File: config.mk
export PLATFORM = ihp-sg13g2
export DESIGN_NAME = led_pattern_gen
export DESIGN_NICKNAME = d
export VERILOG_FILES = /design/src/rtl/led_pattern_gen.sv
export SDC_FILE = /design/constraint.sdc
export NUM_CORES = 1
export LEC_CHECK = 0
export BUFFER_PORTS_ARGS = -buffer_cell sg13g2_buf_2
export CAP_MARGIN = 20
export CORE_MARGIN = 17
export CORE_UTILIZATION = 63
export CTS_BUF_LIST = sg13g2_buf_8
export CTS_CLUSTER_SIZE = 7
export DETAILED_ROUTE_END_ITERATION = 16
export GPL_ROUTABILITY_DRIVEN = 0
export PLACE_DENSITY = 0.84
export SYNTH_ARGS = -nofsm -noshare
export SYNTH_HDL_FRONTEND = slang
export SYNTH_SLANG_ARGS = --single-unit
export TNS_END_PERCENT = 5
File: constraint.sdc
create_clock -name sysclk -period 2.8 [get_ports sysclk]
set_clock_uncertainty 0.05 [all_clocks]
set_input_delay 0.14 -clock sysclk [delete_from_list [all_inputs] [get_ports sysclk]]
set_output_delay 0.14 -clock sysclk [all_outputs]
set_load 0.005 [all_outputs]
File: src/rtl/led_pattern_gen.sv
// Board LED driver: OFF / BLINK / CHASE / BREATHE patterns stepped from a tick prescaler.
// led and step_pulse are registered; a step event is reflected on the following edge.
module led_pattern_gen #(
    parameter int N_LED    = 4,
    parameter int CLK_HZ   = 125000000,
    parameter int TICK_HZ  = 1000,
    parameter int PWM_BITS = 8
) (
    input  logic             sysclk,
    input  logic             rst,
    input  logic [1:0]       mode,
    input  logic [15:0]      step_ms,
    output logic [N_LED-1:0] led,
    output logic             step_pulse
);

    localparam int DIV = CLK_HZ / TICK_HZ;
    localparam int PW  = $clog2(DIV);
    localparam logic [PW-1:0]       PRESC_LAST = PW'(DIV - 1);
    localparam logic [PWM_BITS-1:0] DUTY_MAX   = '1;

    typedef enum logic [1:0] {
        MODE_OFF     = 2'd0,
        MODE_BLINK   = 2'd1,
        MODE_CHASE   = 2'd2,
        MODE_BREATHE = 2'd3
    } mode_t;

    mode_t               mode_q;
    logic [PW-1:0]       presc;
    logic [15:0]         step_cnt;
    logic                phase;
    logic [N_LED-1:0]    chase;
    logic [PWM_BITS-1:0] duty;
    logic                dir_down;
    logic [PWM_BITS-1:0] pwm_cnt;

    logic                tick;
    logic [15:0]         step_max;
    logic                step_ev;
    logic                mode_chg;
    logic                phase_n;
    logic [N_LED-1:0]    chase_n;
    logic [PWM_BITS-1:0] duty_n;
    logic                dir_n;
    logic [PWM_BITS-1:0] pwm_n;
    logic [N_LED-1:0]    led_n;

    assign tick     = (presc == PRESC_LAST);
    // step_ms of zero behaves as one
    assign step_max = (step_ms == 16'd0) ? 16'd0 : step_ms - 16'd1;
    assign step_ev  = tick && (step_cnt >= step_max);
    assign mode_chg = (mode != mode_q);

    always_comb begin
        phase_n = phase;
        chase_n = chase;
        duty_n  = duty;
        dir_n   = dir_down;
        pwm_n   = pwm_cnt + PWM_BITS'(1);
        if (step_ev) begin
            case (mode_q)
                MODE_BLINK: phase_n = ~phase;
                MODE_CHASE: chase_n = {chase[N_LED-2:0], chase[N_LED-1]};
                MODE_BREATHE: begin
                    // turn around at the endpoints so neither value repeats
                    if (!dir_down) begin
                        duty_n = duty + PWM_BITS'(1);
                        if (duty_n == DUTY_MAX) dir_n = 1'b1;
                    end else begin
                        duty_n = duty - PWM_BITS'(1);
                        if (duty_n == '0) dir_n = 1'b0;
                    end
                end
                default: ;
            endcase
        end
    end

    always_comb begin
        led_n = '0;
        case (mode_q)
            MODE_BLINK:   led_n = {N_LED{phase_n}};
            MODE_CHASE:   led_n = chase_n;
            MODE_BREATHE: led_n = {N_LED{pwm_n < duty_n}};
            default:      led_n = '0;
        endcase
    end

    always_ff @(posedge sysclk) begin
        if (rst || mode_chg) begin
            // a mode change restarts everything exactly like a reset
            mode_q     <= mode_t'(mode);
            presc      <= '0;
            step_cnt   <= '0;
            phase      <= 1'b0;
            chase      <= N_LED'(1);
            duty       <= '0;
            dir_down   <= 1'b0;
            pwm_cnt    <= '0;
            led        <= '0;
            step_pulse <= 1'b0;
        end else begin
            presc <= tick ? '0 : presc + PW'(1);
            if (tick) step_cnt <= step_ev ? 16'd0 : step_cnt + 16'd1;
            phase      <= phase_n;
            chase      <= chase_n;
            duty       <= duty_n;
            dir_down   <= dir_n;
            pwm_cnt    <= pwm_n;
            led        <= led_n;
            step_pulse <= step_ev;
        end
    end

endmodule

# After elaboration in Yosys (flattened, before gate mapping)
# Index checks and enable logic that the tools add are counted.
[totals] ff_bits=62 inputBits=20 output_inout_bits=5 wordCells=44
[op_classes] n_addsub=6 magnitude_cmp=2 n_eq_ne=6 muxes=13 bitwise_logic=1 n_reduce_logical=6
[ops] operator="2-to-1 mux 16 bit" count=2
[ops] operator="2-to-1 mux 8 bit" count=3
[ops] operator="adder 17 x 1 -> 17 bit, second input constant" count=1
[ops] operator="== test 17 bit, second input constant" count=1
[ops] operator="adder 16 x 1 -> 16 bit, second input constant" count=1
[ops] operator="adder 8 x 1 -> 8 bit, second input constant" count=2
[ops] operator=">= comparator 16 bit" count=1
[ops] operator="zero test 16 bit" count=1
[ops] operator="subtractor 16 x 1 -> 16 bit, second input constant" count=1
[ops] operator="case mux 4 bit (3 select lines)" count=1
[ops] operator="== test 8 bit, second input constant" count=1
[ops] operator="zero test 8 bit" count=1
[ops] operator="less-than comparator 8 bit" count=1
[ops] operator="2-to-1 mux 4 bit" count=2
[ops] operator="subtractor 8 x 1 -> 8 bit, second input constant" count=1
[ops] operator="2-to-1 mux 1 bit" count=5
[ops] operator="== test 2 bit, second input constant" count=2
[ops] operator="== test 2 x 1 -> 1 bit, second input constant" count=1
[ops] operator="!= test 2 bit" count=1
[ops] operator="AND reduction 2 bit" count=1
[ops] operator="OR reduction 2 bit" count=1
[ops] operator="logical AND 1 bit" count=1
[ops] operator="logical OR 1 bit" count=1
[ops] operator="inverter 1 bit" count=1

# Longest topological paths before layout
# Gate-level depths: netlist (run 1).
[depth] depth_word=7 depth_mapped=17 depth_no_buf=12

# Worst setup path after synthesis (run 1)
# OpenSTA, ideal clock, no wires.
[synth_path] path_kind="input-to-reg" start="in step_ms[1]" end="reg led[2]" setup_time_ns=0.118 arrival_time_ns=2.146 setup_slack_ns=0.486 cell_stages=15 cell_sequence="buf_4 > nor3_1 > mux2_1 > a221oi_1 > a22oi_1 > o21ai_1 > nand3_1 > buf_1 > a221oi_1 > buf_4 > nand2b_1 > nand4_1 > or4_1 > a221oi_1 > a21o_1"
[synth_via] elab_chain_len=7 word_cells_on_any_way=10 classes_between="add/sub (1); order compare (2); mux (5); reduce/logical (2)"
[synth_lines] item="start, declared" line="12" text="input logic [15:0] step_ms,"
[synth_lines] item="subtractor 16 x 1 -> 16 bit or zero test 16 bit (tied branches)" line="51" text="assign step_max = (step_ms == 16'd0) ? 16'd0 : step_ms - 16'd1;"
[synth_lines] item="2-to-1 mux 16 bit *" line="51"
[synth_lines] item=">= comparator 16 bit *" line="52" text="assign step_ev = tick && (step_cnt >= step_max);"
[synth_lines] item="logical AND 1 bit *" line="52"
[synth_lines] item="2-to-1 mux 8 bit" line="61" text="if (step_ev) begin"
[synth_lines] item="less-than comparator 8 bit" line="85" text="MODE_BREATHE: led_n = {N_LED{pwm_n < duty_n}};"
[synth_lines] item="case mux 4 bit (3 select lines) *" line="82" text="case (mode_q)"
[synth_lines] item="end signal, assigned" line="111" text="led <= led_n;"
[synth_lines] item="end, declared" line="13" text="output logic [N_LED-1:0] led,"
# Every way passes the cells marked *; elsewhere a longest branch is shown, timed or not.
# A chain may end at the register's enable or synchronous reset.

# Worst setup path after layout (run 1)
[layout_path] start="in step_ms[3]" end="reg led[3]"
# Same word-level chain as after synthesis.

==> summary.txt, run 1 <==
STA
  – RSZ-0062 raised after global routing: false
  – Hold WS: 0.171 ns
  – Final Max Tran Viols: 0
  – Final min period: approximately 2.6 ns
  – Worst-Margin Slew: a little over 0.5 ns
  – Fmax: around 380 MHz
  – Worst slew margin relative to its limit: around four fifths
  – Max-fanout violation count: 1
  – Setup TNS: 0 ns
  – Final worst path period share: between 90 and 100%
  – Final setup viols: 0
  – Endpoints failing hold: 0

Clocking
  – H-tree levels: 4
  – Post_cts resized: 0
  – Skew-Pair Late Insertion Delay: around 0.22 ns
  – CTS buffer count: 17
  – CTS tree: done
  – CTS sink count: 62
  – Worst-path clk slew: 0.03 ns
  – CTS max path bufs: 2
  – CTS Root Buffer Type: buf_8

Yosys
  – Post-synthesis cell count: around 530
  – Largest family of logic cells by synthesized area: simple AND/OR/NAND/NOR gates
  – Ys flop type: dfrbpq_1
  – Distinct cells, synth: 33
  – Seq/Total Area, Yosys: just under 40%
  – Post-synthesis cell area: 0.00774 mm²
  – Mean Syn Cell Area: ~14 µm²
  – Synth warnings: 1
  – #FFs+latches synth: just over 60
  – Compound-Gate Fraction of Synth Area: 10.3%
  – Mux cell area share after synthesis: around 2.3%
  – Post-synthesis simple-gate area fraction: about a third
  – Xor and xnor area share after synthesis: a little under a tenth

Drt
  – Iter 0 DRT Violations: just over 300
  – Drt first pass iters: 6
  – Via-to-Cell Ratio: ~5.9
  – DRC viols: 0
  – Wire length on Metal4: between 400 and 500 µm
  – Wire length per cell: ~21 µm
  – Detailed-routed wire length on Metal3: a little over 5000 µm
  – Metal2 wire length: around 7300 µm
  – Antenna viol nets, final: 0
  – Routed wire length: around 13000 µm
  – Via count: roughly 3700

Power
  – Tot Pwr: 1.98 mW
  – PwrDens: 229 mW/mm²
  – Peak supply drop: ~3 mV
  – Leakage power: around 230 nW

Global routing
  – Total gr overflow: 0
  – Tot GR Track Use: between 8 and 9%
  – Largest net degree at the start of global routing: 17
  – First-pass GRT wire length: ~22000 µm
  – Initial antenna violation count: 0
  – Vias in the first global route: 3694

Place
  – Port Buffer Count: 24
  – Final HPWL DP: 10100 µm
  – Cell Area, Placed: around 0.0082 mm²
  – Placed Cells: ~600

Outcome
  – Outcome: complete, but fails checks
  – Violated checks: fanout limit

Floorplanning
  – Initial Util: between 60% and 70%
  – Die Y-Extent: 145 µm
  – Die ar.: roughly 0.021 mm²
  – Chip width: 145 µm
  – Io pins: 25
  – Core area: ~0.012 mm²
  – Row cnt: 28
  – Taps Inserted: 0

Worst setup path
  – R2R setup slack: 0.31 ns
  – Startpoint class of the critical path: input pin
  – Crit path required time: between 2 and 3 ns
  – CP endpoint kind: flip-flop
  – Crit Path Class: input pin to flip-flop
  – CP Cell Sequence: buf_2 -> or4_1 -> buf_2 -> nor4_2 -> mux2_1 -> o21ai_1 -> nor4_1 -> or2_1 -> a221oi_1 -> buf_1 -> nand3b_1 -> mux2_1 -> nor2b_1 -> o21ai_1 -> nand2b_1
  – CP max stage delay: roughly 0.46 ns
  – Slowest-stage cell, CP: a221oi_1
  – Worst Path Arrival: about 2.7 ns
  – Largest fanout on the critical path: 8

Final layout
  – # diodes: 0
  – Post-Layout Inst Area: roughly 0.0086 mm²
  – Area Overhead vs Synth: 11.5%
  – Final nets: roughly 650
  – Finished Layout Cells: roughly 630
  – Proportion of layout cells with a drive suffix above 1: under 10%

Job
  – Total of max-cap violations: 0

Worst hold path
  – Worst min path class: input pin to flip-flop
## critical path: cells and delay by family
| kind | cells | cell delay [ns] |
|---|---|---|
| AO/OA/AOI/OAI | 3 | 0.60 |
| buffers and inverters | 3 | 0.42 |
| multiplexers | 2 | 0.42 |
| AND/OR/NAND/NOR | 7 | 1.06 |
## worst paths after layout
path                                       endpoint                      from  cells after the start
worst max register to register    led[3]$_SDFF_PP0_  step_cnt[0]$_SDFFE_PP0P_                     13
worst min-delay path            chase[3]$_SDFF_PP0_                       rst                      3
worst min register to register  presc[0]$_SDFF_PP0_       presc[0]$_SDFF_PP0_                      1
worst max-delay path              led[3]$_SDFF_PP0_                step_ms[3]                     15
## metal layers
metal,vias up,track usage [%],part of all wire [%]
Metal1,1975,-,-
Metal2,1620,24.3,56
Metal3,113,12.3,40
Metal4,3,0.197,3.7
Metal5,-,0,0.19
## repair_timing
item / in CTS / in global routing
endpoints found under the hold margin: 2 / 0
setup buffers: 0 / 2
endpoints found under the setup margin: 0 / 4
hold buffers: 2 / 0
## registers in the layout (all words and copies together) (netlist names)
| register | count |
|---|---|
| phase | 1 |
| pwm_cnt | 8 |
| led | 4 |
| mode_q | 2 |
| presc | 17 |
| dir_down | 1 |
| step_pulse | 1 |
| step_cnt | 16 |
| duty | 8 |
| chase | 4 |
## logic make-up (layout without fill, tap and decap cells)
group           Yosys count  after routing
xor+xnor                 51             51
buf+inv                  66             96
mux                      10             10
simple gates            267            267
other cells               1             62
compound gates           77             77
flops                    62             62
## per-stage QoR
step / utilization [%] / worst slack [ns]
floorplan: - / 0.486
global placement: 69.9 / 0.144
detailed placement: 69.9 / 0.0220
CTS: 73.7 / 0.234
global route: 73.9 / 0.0142
finish: 73.9 / 0.193
## where the power goes
part / switching (mW) / total (mW) / internal (mW)
logic: 0.0542 / 0.0838 / 0.0296
clock network: 0.245 / 0.687 / 0.442
registers: 0.00317 / 1.20 / 1.20
total: 0.302 / 1.98 / 1.67
## final cells by class
| class | instances | area (µm²) |
|---|---|---|
| Inverter | 26 | 143 |
| Multi-Input combinational cell | 405 | 4150 |
| Clock inverter | 2 | 10.9 |
| Timing Repair Buffer | 51 | 437 |
| Tie cell | 62 | 450 |
| Fill cell | 583 | 3060 |
| Sequential cell | 62 | 3040 |
| Clock buffer | 17 | 401 |
## placed cells by master, fill, tap and decap left out, types with 22 or more instances in the layout
master / n
buf_1: 22
inv_1: 27
tiehi: 62
buf_2: 27
dfrbpq_1: 62
nor2_1: 82
o21ai_1: 33
nand2_1: 37
nand3_1: 24
xnor2_1: 37
## synth_stat cells (8+ instances only)
library cell	number	share of area [%]
or2_1	10	1.2
mux2_1	10	2.3
nand4_1	12	1.7
a21oi_1	21	2.5
inv_1	25	1.8
nor2b_1	21	2.5
buf_1	22	2.1
nor2_1	82	7.7
dfrbpq_1	62	39
buf_2	8	0.94
a221oi_1	12	2.2
xnor2_1	37	6.9
nor3_1	15	1.8
and2_1	11	1.3
o21ai_1	33	3.9
nand2b_1	12	1.4
xor2_1	14	2.6
nor4_1	9	1.3
nand2_1	37	3.5
nand3_1	24	2.8
Note: power is estimated with default switching activity, not from simulation.
==> inputs of run 2 (changes only) <==
REMOVE_ABC_BUFFERS = 1   (was not set)
==> run 2 against run 1 <==
Net effect:
- the flow still finishes with violations (fanout limit)
- clock-buffer cell count stayed put
- largest cell class unchanged
- non-clock buffer count fell by 2
- global-route usage is 0.36 points lower
- worst setup slack better by 0.072 ns
- critical endpoint is now led[2]$_SDFF_PP0_
==> summary.txt, run 2 (same netlist as run 1, synthesis figures left out) <==
Outcome
  – Outcome: complete, but fails checks
  – Violated checks: fanout limit

Power
  – PwrDens: 229 mW/mm² (+0.11%)
  – Peak supply drop: 3.97 mV (+30%)
  – Tot Pwr: 1.98 mW (about the same)
  – Leakage power: 232 nW (+3.1%)

Worst setup path
  – Worst Reg2Reg Path Length in Cells: 13 (unchanged)
  – CP endpoint kind: flip-flop
  – Worst Path Arrival: 2.59 ns (-0.07 ns)
  – Crit Path Class: input pin to flip-flop
  – Startpoint class of the critical path: input pin
  – Crit path required time: 2.86 ns (about the same)
  – Largest fanout on the critical path: 8 (unchanged)

STA
  – Hold WS: 0.163 ns (-0.00728 ns)
  – Final Max Tran Viols: 0 (unchanged)
  – Worst-Margin Slew: 0.305 ns (-0.210 ns)
  – Final min period: 2.54 ns (-0.0718 ns)
  – Fmax: 394 MHz (+2.8%)
  – Setup TNS: 0 ns (unchanged)
  – Endpoints failing hold: 0 (unchanged)
  – RSZ-0062 raised after global routing: false
  – Final setup viols: 0 (unchanged)
  – Max-fanout violation count: 1 (unchanged)
  – Worst slew margin relative to its limit: 87.9% (+8.4 points)
  – Final worst path period share: 90.6% (-2.6 points)

Clocking
  – CTS Root Buffer Type: buf_8
  – CTS tree: done
  – H-tree levels: 4 (unchanged)
  – CTS sink count: 62 (unchanged)
  – Worst-path clk slew: 0.03 ns (about the same)
  – Skew-Pair Late Insertion Delay: 0.23 ns (about the same)
  – CTS max path bufs: 2 (unchanged)
  – CTS buffer count: 17 (unchanged)

Drt
  – Wire length per cell: 19.9 µm (-4.8%)
  – DRC viols: 0 (unchanged)
  – Via count: 3696 (-0.40%)
  – Drt first pass iters: 5 (-1)
  – Iter 0 DRT Violations: 260 (-16%)
  – Antenna viol nets, final: 0 (unchanged)
  – Via-to-Cell Ratio: 5.93 (about the same)
  – Routed wire length: 12400 µm (-5.1%)

Global routing
  – First-pass GRT wire length: 21100 µm (-3.8%)
  – Largest net degree at the start of global routing: 17 (unchanged)
  – Vias in the first global route: 3722 (+0.76%)
  – Total gr overflow: 0 (unchanged)
  – Initial antenna violation count: 0 (unchanged)
  – Tot GR Track Use: 8.45% (-0.36 points)

Place
  – Placed Cells: 599 (-0.50%)
  – Port Buffer Count: 24 (unchanged)
  – Final HPWL DP: 9770 µm (-2.9%)

Floorplanning
  – Row cnt: 28 (unchanged)
  – Initial Util: 66.3% (unchanged)
  – Die Y-Extent: 145 µm (unchanged)
  – Taps Inserted: 0 (unchanged)
  – Chip width: 145 µm (unchanged)
  – Io pins: 25 (unchanged)
  – Die ar.: 0.0210 mm² (unchanged)
  – Core area: 0.0117 mm² (unchanged)

Worst hold path
  – Cells on Worst Hold Path: 3 (unchanged)
  – Worst min path class: input pin to flip-flop

Final layout
  – Commonest non-fill, non-tap cell in the layout: nor2_1
  – Final nets: 643 (-0.31%)
  – Finished Layout Cells: 623 (-0.32%)
  – Largest register FFs: 17 (unchanged)
  – Top reg by flops: presc
  – Largest regs: presc x17, step_cnt x16
  – Area Overhead vs Synth: 11.3%
  – # diodes: 0 (unchanged)
  – Most frequent cells in the layout: 82 x nor2_1, 62 x dfrbpq_1, 62 x tiehi, 37 x xnor2_1, 37 x nand2_1
  – Proportion of layout cells with a drive suffix above 1: 8.03% (-0.13 points)

Job
  – Total of max-cap violations: 0 (unchanged)
-- run 2: cell types whose count changed in the layout (fill, tap and decap cells not counted) --
cell	delta
buf_1	-1
buf_4	+1
buf_2	-2
-- run 2: path summary, 6_finish.rpt --
| check | start | endpoint | slack, ns |
|---|---|---|---|
| min reg2reg | presc[0]$_SDFF_PP0_ | presc[0]$_SDFF_PP0_ | 0.24 |
| max reg2reg | step_cnt[0]$_SDFFE_PP0P_ | led[2]$_SDFF_PP0_ | 0.36 |
| min | rst | step_cnt[0]$_SDFFE_PP0P_ | 0.16 |
| max | step_ms[3] | led[2]$_SDFF_PP0_ | 0.26 |
-- run 2: cell type report --
type                            instances  area, µm²
Tie cell                               62        450
Sequential cell                        62       3040
Timing Repair Buffer                   49        426
Inverter                               26        143
Clock inverter                          2       10.9
Clock buffer                           17        401
Multi-Input combinational cell        405       4150
Fill cell                             538       3070
-- run 2: repair_timing --
action	in CTS	in global routing
hold buffers	2	0
resized for setup	0	0
endpoints found under the hold margin	2	0
setup endpoints to repair	0	4
setup buffers	0	3
-- run 2: metal layers --
layer   wire, µm  track usage (%)  part of all wire (%)
Metal2      6870             22.7                    56
Metal4       471                0                   3.8
Metal5         0                0                     0
Metal3      5030             12.4                    41
-- run 2: worst max-delay path, stage by stage --
cell and delay (ns):
buf_2 0.09, or4_1 0.23, buf_1 0.16, nor4_2 0.21, xnor2_1 0.13, a221oi_1 0.16, a21oi_1 0.11, nor4_2 0.25
a221oi_1 0.15, buf_2 0.13, buf_1 0.13, a21o_1 0.15, nand3_1 0.05, nand4_1 0.13, a221oi_1 0.23, a21o_1 0.14
-- run 2: per-stage QoR --
| step | utilization, % | worst slack (ns) | instance area [µm²] |
|---|---|---|---|
| floorplan | - | 0.344 | 7780 |
| global placement | 69.7 | 0.119 | 8140 |
| detailed placement | 69.7 | 0.00173 | 8140 |
| CTS | 73.5 | 0.238 | 8590 |
| global route | 73.8 | 0.00124 | 8620 |
| finish | 73.8 | 0.265 | 8620 |
-- run 2: power by group --
group	internal (mW)	total (mW)	switching, mW
sequential	1.20	1.20	0.00304
combinational	0.0293	0.0824	0.0531
clock	0.442	0.688	0.246
total	1.67	1.98	0.302
